<file path="src/rtl/scan_seq_ctrl.sv">
// scan_seq_ctrl: digit-scan sequencer and frame-synchronous display shadow registers.
// Divides clk into per-digit dwell periods, inserts blanking gaps between digits,
// and loads new display data only at frame boundaries (or while idle).
//
// Ports:
//   clk          system clock, rising edge
//   rst_n        synchronous active-low reset
//   en           1 = scanning runs, 0 = idle and blanked
//   Hexs_in      new hex digit data (32)
//   point_in     new decimal-point data (8)
//   LES_in       new digit-enable data (8)
//   upd_req      update request, held until upd_ack
//   upd_ack      1-cycle pulse: *_in captured into shadows this cycle
//   Scan         digit index (3)
//   Hexs         shadow digit data (32)
//   point        shadow point data (8)
//   LES          shadow enable data (8)
//   blank        1 = downstream turns all digits off
//   frame_start  1-cycle pulse in the first cycle Scan reads 0 after a wrap
module scan_seq_ctrl #(
    parameter int unsigned DIV_W     = 17,
    parameter int unsigned BLANK_CYC = 4
) (
    input  logic        clk,
    input  logic        rst_n,
    input  logic        en,
    input  logic [31:0] Hexs_in,
    input  logic [7:0]  point_in,
    input  logic [7:0]  LES_in,
    input  logic        upd_req,
    output logic        upd_ack,
    output logic [2:0]  Scan,
    output logic [31:0] Hexs,
    output logic [7:0]  point,
    output logic [7:0]  LES,
    output logic        blank,
    output logic        frame_start
);

    // Blank counter is at least 1 bit wide so BLANK_CYC of 0 or 1 still elaborates.
    localparam int unsigned BW = (BLANK_CYC > 1) ? $clog2(BLANK_CYC) : 1;
    localparam logic [BW-1:0] B_LAST = BW'((BLANK_CYC > 0) ? BLANK_CYC - 1 : 0);

    typedef enum logic [1:0] {
        S_IDLE,
        S_DISP,
        S_BLANK
    } state_e;

    state_e            state_q, state_d;
    logic [DIV_W-1:0]  div_q, div_d;
    logic [BW-1:0]     bcnt_q, bcnt_d;
    logic [2:0]        scan_q, scan_d;
    logic [31:0]       hexs_q, hexs_d;
    logic [7:0]        point_q, point_d;
    logic [7:0]        les_q, les_d;
    logic              req_q, req_d;
    logic              fs_q, fs_d;

    logic              tick;
    logic              adv;
    logic              wrap;
    logic              pending;
    logic              load;
    logic              ack;

    always_comb begin
        state_d = state_q;
        div_d   = div_q;
        bcnt_d  = bcnt_q;
        scan_d  = scan_q;
        adv     = 1'b0;
        tick    = (div_q == '1);

        unique case (state_q)
            S_IDLE: begin
                div_d  = '0;
                bcnt_d = '0;
                if (en) begin
                    state_d = S_DISP;
                end
            end
            S_DISP: begin
                div_d = div_q + DIV_W'(1);
                if (tick) begin
                    if (BLANK_CYC > 0) begin
                        state_d = S_BLANK;
                        div_d   = '0;
                    end else begin
                        adv = 1'b1;
                    end
                end
            end
            S_BLANK: begin
                if (bcnt_q == B_LAST) begin
                    bcnt_d  = '0;
                    adv     = 1'b1;
                    state_d = S_DISP;
                end else begin
                    bcnt_d = bcnt_q + BW'(1);
                end
            end
            default: begin
                state_d = S_IDLE;
            end
        endcase

        // Disabling overrides everything: park in IDLE with Scan frozen.
        if (!en) begin
            state_d = S_IDLE;
            div_d   = '0;
            bcnt_d  = '0;
            adv     = 1'b0;
        end

        if (adv) begin
            scan_d = scan_q + 3'd1;
        end
    end

    // Shadows load only when the 7->0 advance is taken or while idle,
    // so a displayed frame is never a mix of old and new data.
    always_comb begin
        wrap    = adv && (scan_q == 3'd7);
        pending = upd_req | req_q;
        load    = (state_q == S_IDLE) | wrap;
        ack     = rst_n & load & pending;
        req_d   = pending & ~ack;
        fs_d    = wrap;
        hexs_d  = ack ? Hexs_in  : hexs_q;
        point_d = ack ? point_in : point_q;
        les_d   = ack ? LES_in   : les_q;
    end

    always_ff @(posedge clk) begin
        if (!rst_n) begin
            state_q <= S_IDLE;
            div_q   <= '0;
            bcnt_q  <= '0;
            scan_q  <= 3'd0;
            hexs_q  <= 32'd0;
            point_q <= 8'd0;
            les_q   <= 8'd0;
            req_q   <= 1'b0;
            fs_q    <= 1'b0;
        end else begin
            state_q <= state_d;
            div_q   <= div_d;
            bcnt_q  <= bcnt_d;
            scan_q  <= scan_d;
            hexs_q  <= hexs_d;
            point_q <= point_d;
            les_q   <= les_d;
            req_q   <= req_d;
            fs_q    <= fs_d;
        end
    end

    assign upd_ack     = ack;
    assign Scan        = scan_q;
    assign Hexs        = hexs_q;
    assign point       = point_q;
    assign LES         = les_q;
    assign blank       = (state_q != S_DISP);
    assign frame_start = fs_q;

endmodule

</file>
<file path="config.mk">
export PLATFORM = asap7
export DESIGN_NAME = scan_seq_ctrl
export DESIGN_NICKNAME = d
export VERILOG_FILES = /design/src/rtl/scan_seq_ctrl.sv
export SDC_FILE = /design/constraint.sdc
export NUM_CORES = 1
export LEC_CHECK = 0
export ABC_AREA = 1
export BUFFER_PORTS_ARGS = -buffer_cell BUFx4_ASAP7_75t_R
export CELL_PAD_IN_SITES_DETAIL_PLACEMENT = 2
export CELL_PAD_IN_SITES_GLOBAL_PLACEMENT = 2
export CORE_UTILIZATION = 25
export CORNER = BC
export CTS_CLUSTER_DIAMETER = 5
export CTS_CLUSTER_SIZE = 14
export DETAILED_ROUTE_END_ITERATION = 10
export HOLD_SLACK_MARGIN = 12.0
export PLACE_DENSITY = 0.64
export SLEW_MARGIN = 15
export SYNTH_ARGS = -nofsm -noshare
export SYNTH_HDL_FRONTEND = slang
export SYNTH_SLANG_ARGS = --single-unit
export TNS_END_PERCENT = 30
</file>
<file path="constraint.sdc">
# times in ps, capacitances in fF
create_clock -name clk -period 310 [get_ports clk]
set_input_delay 46.5 -clock clk [delete_from_list [all_inputs] [get_ports clk]]
set_output_delay 46.5 -clock clk [all_outputs]
set_load 5 [all_outputs]
</file>
Yosys cells after proc, flatten, opt, wreduce, memory -nomap -nowiden

Cells that the tools add are included.

Bitwise gates (word level): 6
Muxes and demuxes: 10
Equality and inequality tests: 8
Reductions and logical operators: 6
Add/sub/neg operators: 3

Operators by type and width:

| kind                    | number |
|---|---|
| $pmux W17 S2            | 1 |
| $add A17 B1 Y17 const B | 1 |
| $eq A17 B17 Y1 const B  | 1 |
| $mux W17                | 1 |
| $mux W2                 | 3 |
| $pmux W2 S3             | 1 |
| $eq A2 B2 Y1 const B    | 2 |
| $ne A2 B2 Y1 const B    | 2 |
| $pmux W2 S2             | 1 |
| $reduce_and A2 Y1       | 2 |
| $reduce_bool A2 Y1      | 2 |
| $add A3 B1 Y3 const B   | 1 |
| $and A1 B1 Y1           | 3 |
| $eq A3 B3 Y1 const B    | 1 |
| $mux W1                 | 3 |
| $add A2 B1 Y2 const B   | 1 |
| $eq A2 B1 Y1 const B    | 1 |
| $logic_not A2 Y1        | 1 |
| $ne A2 B1 Y1 const B    | 1 |
| $or A1 B1 Y1            | 2 |
| $logic_and A1 B1 Y1     | 1 |
| $not A1 Y1              | 1 |

Flip-flop bits (word level): 74
Input port bits: 52
Output and inout bits: 54
Word-level logic and storage cells: 42

Depth between registers and ports, before layout

Gate-level depths: netlist of the first run.

Depth in word-level cells: 10
Gate-level depth with buffers: 9

Least setup slack after synthesis of the first run

Ideal clock, no wire load.

Path type: register to output
Start point: register state_q[0]
End point: output upd_ack
Cell stages (with the launch flop): 9
Data arrival time: 171.3 ps
Setup slack: 92.2 ps
Cell sequence: DFFHQNx1 -> INVx1 -> NOR2x1 -> AND3x4 -> AOI21x1 -> INVx2 -> NAND2x2 -> BUFx6f -> INVx1

Longest elaborated chain between the ends: 7
Elaborated cells on any way between the ends: 8
Those cells by class: 1 x eq/ne; 2 x mux; 3 x bitwise; 2 x reduce/logical

RTL lines:

| what                          | line | source |
|---|---|---|
| from (decl)                   | 50   | `state_e state_q, state_d;` |
| from (signal assigned)        | 147  | `state_q <= state_d;` |
| $eq A2 B2 Y1                  | 75   | `unique case (state_q)` |
| $mux W1                       | 75   |  |
| $mux W1                       | 109  | `if (!en) begin` |
| $logic_and A1 B1 Y1           | 124  | `wrap = adv && (scan_q == 3'd7);` |
| $or A1 B1 Y1 *                | 126  | `load = (state_q == S_IDLE) \| wrap;` |
| $and A1 B1 Y1 * (2 in series) | 127  | `ack = rst_n & load & pending;` |
| to (decl)                     | 31   | `output logic upd_ack,` |

Mark *: on every way between the ends. The rest lies on a longest branch, timed or not.

Worst setup path after layout of the first run

Start point: register state_q[1]
End point: output blank

Longest elaborated chain between the ends: 1

RTL lines:

| what         | line | source |
|---|---|---|
| $ne A2 B1 Y1 | 164  | `assign blank = (state_q != S_DISP);` |
| to (decl)    | 36   | `output logic blank,` |

Every way passes these cells.

==> reports/results.tsv, run 1 <==
metric	value	unit
ctsResizeCount	0	
root_buffer	BUFx4	
clkTransAtPathRegs	18	ps
synth_area_leaders	DFFHQNx1, OAI21x1, NOR2x1	
min_period	266	ps
area_growth	31.3	%
skew	3.35	ps
status	finished clean	
clk_latency	49	ps
dr.pass1.iters	4	
nNetsFinal	665	
wirelength_m2	486	microns
place_ws	94.7	ps
post-cts-setup-buffers	0	
grt_first_pass_wirelength	2090	microns
numCtsBuffers	9	
slew_headroom	0.638	
initial_core_util	0.257	
core.rowCount	54	
io_pins	106	
drc	0	
ant_nets	0	
end_kind	output pin	
synth_top_cell_by_area	DFFHQNx1	
syn_avg_cell_area	0.116	sq um
track_usage	0.0578	
cp_data_required_time	264	ps
diodes	0	
finalPower	886	uW
p_leak	41.6	nW
wl	1320	microns
place_congestion	0.546	
numPortBuffers	105	
clkSinkCount	74	
place_inst	676	
dr.first_iter.drc_count	34	
worstPathMaxFanout	10	
synth_cells	478	
m3_length	662	microns
setup_tns	0	ps
vdd_ir_drop_max	4.02	mV
dpl.hpwl	984	microns
synth_nets	530	
cts_hold_buf	10	
yosysWarningCount	1	
cts.path.max_buffers	2	
drive_gt1_frac	0.293	
rsz0062_at_grt	false	
dieArea	286	sq um
worst_slew_pin_slew	116	ps
crit_type	reg -> out	
overflow	0	
netlist.area_leader.share	0.388	
vias	4098	
finalSetupViolCount	0	
cts_htree_levels	3	
wl_per_cell	1.81	microns
wl_m4	108	microns
finalHoldViolations	0	
coreArea	217	sq um
die_x	16.9	microns
netlist_area	55.7	sq um
start_kind	flop	
fin_ws	44.1	ps
pwr_density_cell	12100	mW/mm^2
final_util	0.338	
critPathArrivalTime	219	ps
die_h	16.9	microns
via_per_inst	5.64	
ys_ff_latch	74	
grt_max_degree	50	
synthDistinctLibCells	22	
clock.fmax	3760	MHz
stdcell_count	726	
slew_violations	0	
drv_cap	0	
period_share	0.858	
cts_tree	built	
yosysSeqAreaShare	0.388	
hold_class	in -> reg	
grt_pass1_vias	4407	
-- metrics by stage --
stage | cell area (sq um) | hold WS (ps)
2_1_floorplan | 55.7 | 35.1
3_3_place_gp | 68.6 | 36.0
3_5_place_dp | 68.6 | 37.1
4_1_cts | 71.4 | 12.0
5_1_grt | 73.1 | 12.1
6_report | 73.1 | 14.5
-- power breakdown --
part	internal (mW)	switching (mW)
clock	0.160	0.136
sequential	0.384	0.0146
combinational	0.0837	0.107
total	0.628	0.258
-- flip-flops by register name, indices dropped and copies added (netlist names) --
register     count
Hexs            32
LES              8
bcnt_q           2
state_q          2
Scan             3
div_q           17
point            8
frame_start      1
req_q            1
-- placed cells by master, fill, tap and decap left out, types with 3 or more instances in the layout --
cell / instances
NAND3x1: 8
AND2x2: 6
DFFHQNx1: 74
NAND2x1: 19
INVx1: 124
AO21x1: 7
AND3x1: 10
BUFx4: 114
NOR2x1: 76
AOI21x1: 9
BUFx6f: 4
BUFx3: 3
INVx2: 3
OAI21x1: 106
BUFx4f: 3
OA21x2: 5
BUFx2: 34
-- worst paths after layout --
check,cells past startpoint,slack (ps),from,to
worst min register to register,1,38,div_q[14],div_q[14]
worst min-delay path,3,14,Hexs_in[10],Hexs[10]
worst max-delay path,5,44,state_q[1],blank
worst max register to register,8,84,state_q[0],Hexs[11]
-- worst max-delay path, stage by stage, from the launching register on --
cell and delay (ps):
DFFHQNx1 44, BUFx3 26, INVx1 27, NOR2x1 31, INVx1 17, BUFx4 25
-- final cells by class --
class	instances	area, sq um
clock buffers	14	1.94
clock inverters	2	0.146
fillers	1302	143
inverters	127	5.60
multi-input cells	255	26.7
flip-flops and latches	74	21.6
well taps	108	3.15
repair buffers	146	14.0
-- cells by family after synthesis --
kind of cell    synth area share
buf+inv                    0.133
compound gates             0.267
simple gates               0.212
flops                      0.388
-- metal layers --
metal	share of wire	vias up	global-route usage
M6	0	0	0
M3	0.50	163	0.121
M1	-	1716	-
M5	0.043	0	0.0201
M4	0.082	63	0.0313
M7	0	-	0
M2	0.37	2156	0.109
-- cells in the mapped netlist (all sizes together) --
library cell	instances
INV	127
OAI21	106
NOR2	76
DFFHQN	74
BUF	22
NAND2	20
AND3	11
AOI21	9
NAND3	8
AO21	7
AND2	6
OA21	5
AND4	2
OA211	2
AO32	1
NOR3	1
OR2	1
(Power assumes the default switching activity.)
==> run 2: changes to the inputs <==
--- a/config.mk
+++ b/config.mk
@@ -5,7 +5,6 @@
 export SDC_FILE = /design/constraint.sdc
 export NUM_CORES = 1
 export LEC_CHECK = 0
-export ABC_AREA = 1
 export BUFFER_PORTS_ARGS = -buffer_cell BUFx4_ASAP7_75t_R
 export CELL_PAD_IN_SITES_DETAIL_PLACEMENT = 2
 export CELL_PAD_IN_SITES_GLOBAL_PLACEMENT = 2
@@ -16,6 +15,7 @@
 export DETAILED_ROUTE_END_ITERATION = 10
 export HOLD_SLACK_MARGIN = 12.0
 export PLACE_DENSITY = 0.64
+export SKIP_LAST_GASP = 1
 export SLEW_MARGIN = 15
 export SYNTH_ARGS = -nofsm -noshare
 export SYNTH_HDL_FRONTEND = slang
==> run 2 against run 1 <==
Against the previous run:
- wire length hardly changed
- final area is 11% lower
- register-to-register slack better by 13 ps
- clock skew is 0.87 ps lower
- maximum frequency is 2.8% higher
- die area is 7.7% lower
- final cell count is 16% lower
- synthesized cell count is 14% lower
- setup slack better by 7.2 ps
- flip-flop and latch count stayed put
- total power is 1.8% higher
- critical path type unchanged
==> reports/results.tsv, run 2 <==
metric	value	unit	change
die_h	16.3	microns	-3.9%
synthDistinctLibCells	27		+23%
nNetsFinal	553		-17%
coreArea	199	sq um	-7.9%
wl_per_cell	2.15	microns	+19%
end_kind	output pin		
pwr_density_cell	13800	mW/mm^2	+14%
crit_path_frequent_cell	INVx1		
syn_avg_cell_area	0.124	sq um	+6.5%
cts_htree_levels	3		unchanged
synth_top_cell_by_area	DFFHQNx1		
slowest_stage	OA21x2		
largest_reg_flops	32		unchanged
layout_commonest_cell	BUFx4		
ctsResizeCount	0		unchanged
grt_pass1_vias	4006		-9.1%
cts_tree	built		
grt_max_degree	54		+8.0%
core.rowCount	52		-3.7%
dr.first_iter.drc_count	112		+230%
placed_area	62.8	sq um	-8.5%
drive_gt1_frac	0.490		+0.197
async_flop_share	0		unchanged
holdWs	33.4	ps	+18.9 ps
overflow	0		unchanged
yosysWarningCount	1		unchanged
crit_path_max_incr_delay	56	ps	+12 ps
root_buffer	BUFx4		
wl	1310	microns	about the same
clk_latency	47	ps	about the same
rsz0062_at_grt	false		
drv_cap	0		unchanged
stdcell_count	610		-16%
numPortBuffers	105		unchanged
hold_class	in -> reg		
dpl.hpwl	937	microns	-4.8%
r2r-end	Hexs[6]		
dieArea	264	sq um	-7.7%
grt_first_pass_wirelength	2050	microns	-1.8%
initial_core_util	0.255		-0.00213
slew_violations	0		unchanged
cp_data_required_time	264	ps	about the same
critPathArrivalTime	212	ps	-7 ps
ant_nets	0		unchanged
vias	3896		-4.9%
io_pins	106		unchanged
synth_cells	410		-14%
slew_headroom	0.644		+0.00556
start_kind	flop		
synth_common_cells	DFFHQNx1, INVx1, AND2x2		
skew	2.48	ps	-0.870 ps
crit_type	reg -> out		
netlist.area_leader.share	0.424		+0.0368
p_leak	43.0	nW	+3.4%
min_period	259	ps	-7.24 ps
setup_tns	0	ps	unchanged
min_from	en		
yosys.cell_count.top_type	DFFHQNx1		
cts.path.max_buffers	2		unchanged
fin_area	65.1	sq um	-11%
cp.buffers_inverters	3		-1
vdd_ir_drop_max	3.99	mV	-0.61%
worst_slew_pin_slew	114	ps	-1.78 ps
ys_ff_latch	74		unchanged
die_x	16.3	microns	-3.9%
synth_area_leaders	DFFHQNx1, OA211x2, AND2x2		
worstPathMaxFanout	50		+40
synth_nets	462		-13%
diodes	0		unchanged
mostFrequentLayoutCells	BUFx4, DFFHQNx1, INVx1		
final_util	0.327		-0.0112
dr.pass1.iters	3		-1
place_inst	594		-12%
rr_startpoint	req_q		
status	finished clean		
drc	0		unchanged
synthFlopType	DFFHQNx1		
finalSetupViolCount	0		unchanged
r2r_slack	97	ps	+13 ps
clkSinkCount	74		unchanged
area_growth	28.0	%	
clock.fmax	3870	MHz	+2.8%
via_per_inst	6.39		+13%
place_congestion	0.528		-3.4%
period_share	0.834		-0.0234
hold_path_end	Scan[0]		
whs_path_depth	3		unchanged
yosysSeqAreaShare	0.424		+0.0368
crit_family	compound AO/OA/AOI/OAI gates		
netlist_area	50.9	sq um	-8.7%
path_cells	INVx1, OA21x2, OAI21x1, INVx1, BUFx4		
numCtsBuffers	9		unchanged
clkTransAtPathRegs	19	ps	about the same
track_usage	0.0615		+0.00371
finalHoldViolations	0		unchanged
post-cts-setup-buffers	0		unchanged
rr_worst_depth	5		-3
cts_hold_buf	0		-10
==> run 2: worst max path at each step <==
stage / from / endpoint / slack, ps / depth (start not counted)
global route: req_q / upd_ack / 38 / 5
floorplan: state_q[1] / upd_ack / 109 / 5
global placement: rst_n / Hexs[4] / 72 / 5
CTS: req_q / upd_ack / 50 / 5
finish: req_q / upd_ack / 51 / 5
detailed placement: rst_n / Hexs[8] / 71 / 5
==> run 2: report_power, final <==
| group | switching [mW] | total [mW] | internal (mW) |
|---|---|---|---|
| registers | 0.00725 | 0.394 | 0.386 |
| logic | 0.0886 | 0.180 | 0.0915 |
| clock network | 0.134 | 0.328 | 0.194 |
==> run 2: through the flow <==
step                worst slack (ps)  total power, mW
floorplan                        109            0.523
global placement                72.5            0.588
detailed placement              71.2            0.589
CTS                             49.6            0.911
global route                    37.9            0.927
finish                          51.4            0.902
==> run 2: worst reg2reg max path: stages, from the launching register on <==
cell,delay [ps]
DFFHQNx1,36
INVx1,9
OA21x2,56
OAI21x1,29
BUFx3,44
AO21x1,39
==> run 2: cell type report <==
class	instances	area, sq um
fill	1120	134
multi-input combinational	240	24.1
sequential	74	21.6
timing repair buffer	111	11.2
tap	104	3.03
inverter	65	2.84
clock buffer	15	2.29
clock inverter	1	0.0729
==> run 2: per-layer routing <==
| layer | vias to the layer above | track usage | routed length, microns |
|---|---|---|---|
| M5 | 0 | 0.0224 | 54 |
| M3 | 159 | 0.118 | 606 |
| M4 | 62 | 0.0193 | 71 |
| M7 | - | 0 | 0 |
| M1 | 1565 | - | - |
| M2 | 2110 | 0.140 | 582 |
| M6 | 0 | 0 | 0 |
==> run 2: kinds of logic (layout without fill, tap and decap cells) <==
family                 after synthesis  count (layout)  share of synthesized area
AND/OR/NAND/NOR                    115             115                      0.208
flip-flops                          74              74                      0.424
AO/OA/AOI/OAI                      121             121                      0.252
buffers and inverters               96             192                      0.103
XOR/XNOR                             4               4                     0.0126
==> run 3: changes to the inputs <==
--- a/config.mk
+++ b/config.mk
@@ -14,7 +14,7 @@
 export CTS_CLUSTER_SIZE = 14
 export DETAILED_ROUTE_END_ITERATION = 10
 export HOLD_SLACK_MARGIN = 12.0
-export PLACE_DENSITY = 0.64
+export PLACE_DENSITY = 0.66
 export SKIP_LAST_GASP = 1
 export SLEW_MARGIN = 15
 export SYNTH_ARGS = -nofsm -noshare
==> constraint.sdc (replaced) <==
# times in ps, capacitances in fF
create_clock -name clk -period 230 [get_ports clk]
set_input_delay 34.5 -clock clk [delete_from_list [all_inputs] [get_ports clk]]
set_output_delay 34.5 -clock clk [all_outputs]
set_load 5 [all_outputs]
==> run 3 against run 2 <==
Against the previous run:
- clock-buffer cell count unchanged
- clock skew grew 0.21 ps
- total power rose by 36%
- non-clock buffer count rose by 16
- wire length grew 1.1%
- highest routed layer unchanged
- register-to-register slack worse by 65 ps
- clock power up 36%
- largest cell class unchanged
==> reports/results.tsv, run 3 (same netlist as run 2, synthesis figures left out) <==
metric	value	unit	change
path_cells	NOR2x1, AND5x2, OAI21x1, INVx1, BUFx4f		
vias	4024		+3.3%
cts_htree_levels	3		unchanged
coreArea	199	sq um	unchanged
wl	1330	microns	+1.1%
finalHoldViolations	0		unchanged
cp_data_required_time	196	ps	-68 ps
crit_path_max_incr_delay	48	ps	-8 ps
clk_latency	47	ps	about the same
place_ws	29.4	ps	-41.8 ps
via_per_inst	6.43		+0.65%
slew_violations	0		unchanged
ant_nets	0		unchanged
dr.pass1.iters	4		+1
dieArea	264	sq um	unchanged
finalSetupViolCount	0		unchanged
cts.path.max_buffers	2		unchanged
drv_cap	0		unchanged
io_pins	106		unchanged
start_kind	flop		
clkSinkCount	74		unchanged
r2r_slack	32	ps	-65 ps
grt_max_degree	49		-9.3%
drive_gt1_frac	0.515		+0.0252
hold_class	in -> reg		
numPortBuffers	105		unchanged
worstPathMaxFanout	4		-92%
mostFrequentLayoutCells	BUFx4, DFFHQNx1, INVx1		
dr.first_iter.drc_count	54		-52%
largest_reg_flops	32		unchanged
rr_startpoint	bcnt_q[0]		
cts_tree	built		
die_h	16.3	microns	unchanged
holdWs	19.9	ps	-13.4 ps
slew_headroom	0.715		+0.0713
slowest_stage	DFFHQNx1		
final_util	0.336		+0.00921
place_inst	603		+1.5%
critPathArrivalTime	188	ps	-24 ps
worst_slew_pin_slew	91.2	ps	-22.8 ps
rsz0062_at_grt	true		
initial_core_util	0.255		unchanged
clock.fmax	4490	MHz	
finalPower	1.23	mW	+36%
skew	2.70	ps	+0.213 ps
core.rowCount	52		unchanged
fin_ws	7.41	ps	-43.9 ps
vdd_ir_drop_max	3.51	mV	-12%
area_growth	31.7	%	
cp-startpoint	bcnt_q[0]		
pwr_density_cell	18300	mW/mm^2	+32%
min_from	en		
wl_per_cell	2.12	microns	-1.4%
die_x	16.3	microns	unchanged
min_period	223	ps	
root_buffer	BUFx4		
crit_type	reg -> out		
stdcell_count	626		+2.6%
overflow	0		unchanged
grt_pass1_vias	4030		+0.60%
status	finished clean		
drc	0		unchanged
dpl.hpwl	941	microns	+0.44%
track_usage	0.0618		+0.000293
numCtsBuffers	9		unchanged
grt_first_pass_wirelength	2070	microns	+0.88%
layout_commonest_cell	BUFx4		
place_congestion	0.512		-2.9%
end_kind	output pin		
clkTransAtPathRegs	18	ps	about the same
diodes	0		unchanged
period_share	0.968		
p_leak	45.3	nW	+5.3%
nNetsFinal	569		+2.9%
run 3: cell types whose count changed in the layout (fill, tap and decap cells not counted), sizes merged:
cell  previous run  this run
BUF            126       142
run 3: final timing paths:
check / depth (start not counted) / to
worst min-delay path: 3 / Scan[0]
worst max-delay path: 5 / upd_ack
worst min register to register: 2 / div_q[7]
worst max register to register: 5 / Hexs[16]
run 3: final cells by class:
type                    count  area [sq um]
well taps                 104          3.03
multi-input cells         240          24.3
repair buffers            127          12.8
inverters                  65          2.84
clock buffers              15          2.33
fillers                  1136           132
clock inverters             1        0.0729
flip-flops and latches     74          21.6
run 3: critical path, delay by kind of cell (launching register included):
kind	cells	cell delay, ps
AND/OR/NAND/NOR	2	49
AO/OA/AOI/OAI	1	11
flip-flops	1	48
buffers and inverters	2	31
run 3: report_power, final:
group / internal (mW) / switching, mW
clock: 0.266 / 0.181
combinational: 0.129 / 0.122
sequential: 0.521 / 0.00865
total: 0.916 / 0.312
run 3: stage by stage:
step	setup TNS [ps]	instance area, sq um
final	0	67.0
after global placement	0	63.7
after floorplan	0	50.9
after global routing	-2.61	67.0
after CTS	0	66.6
after detailed placement	0	63.7
run 3: layer usage:
metal  vias up  track usage  part of all wire  routed length (microns)
M4          69       0.0192             0.070                       93
M6           0            0                 0                        0
M5           0       0.0292             0.055                       73
M2        2182        0.140              0.42                      552
M3         176        0.115              0.46                      610
M7           -            0                 0                        0
M1        1597            -                 -                        -
run 3: repair_timing:
action                                 CTS  global route
hold buffers                             1             0
setup endpoints to repair                1             2
pin swaps                                0             0
endpoints found under the hold margin    3             0
setup buffers                            3             3
gates resized for setup                  3             3
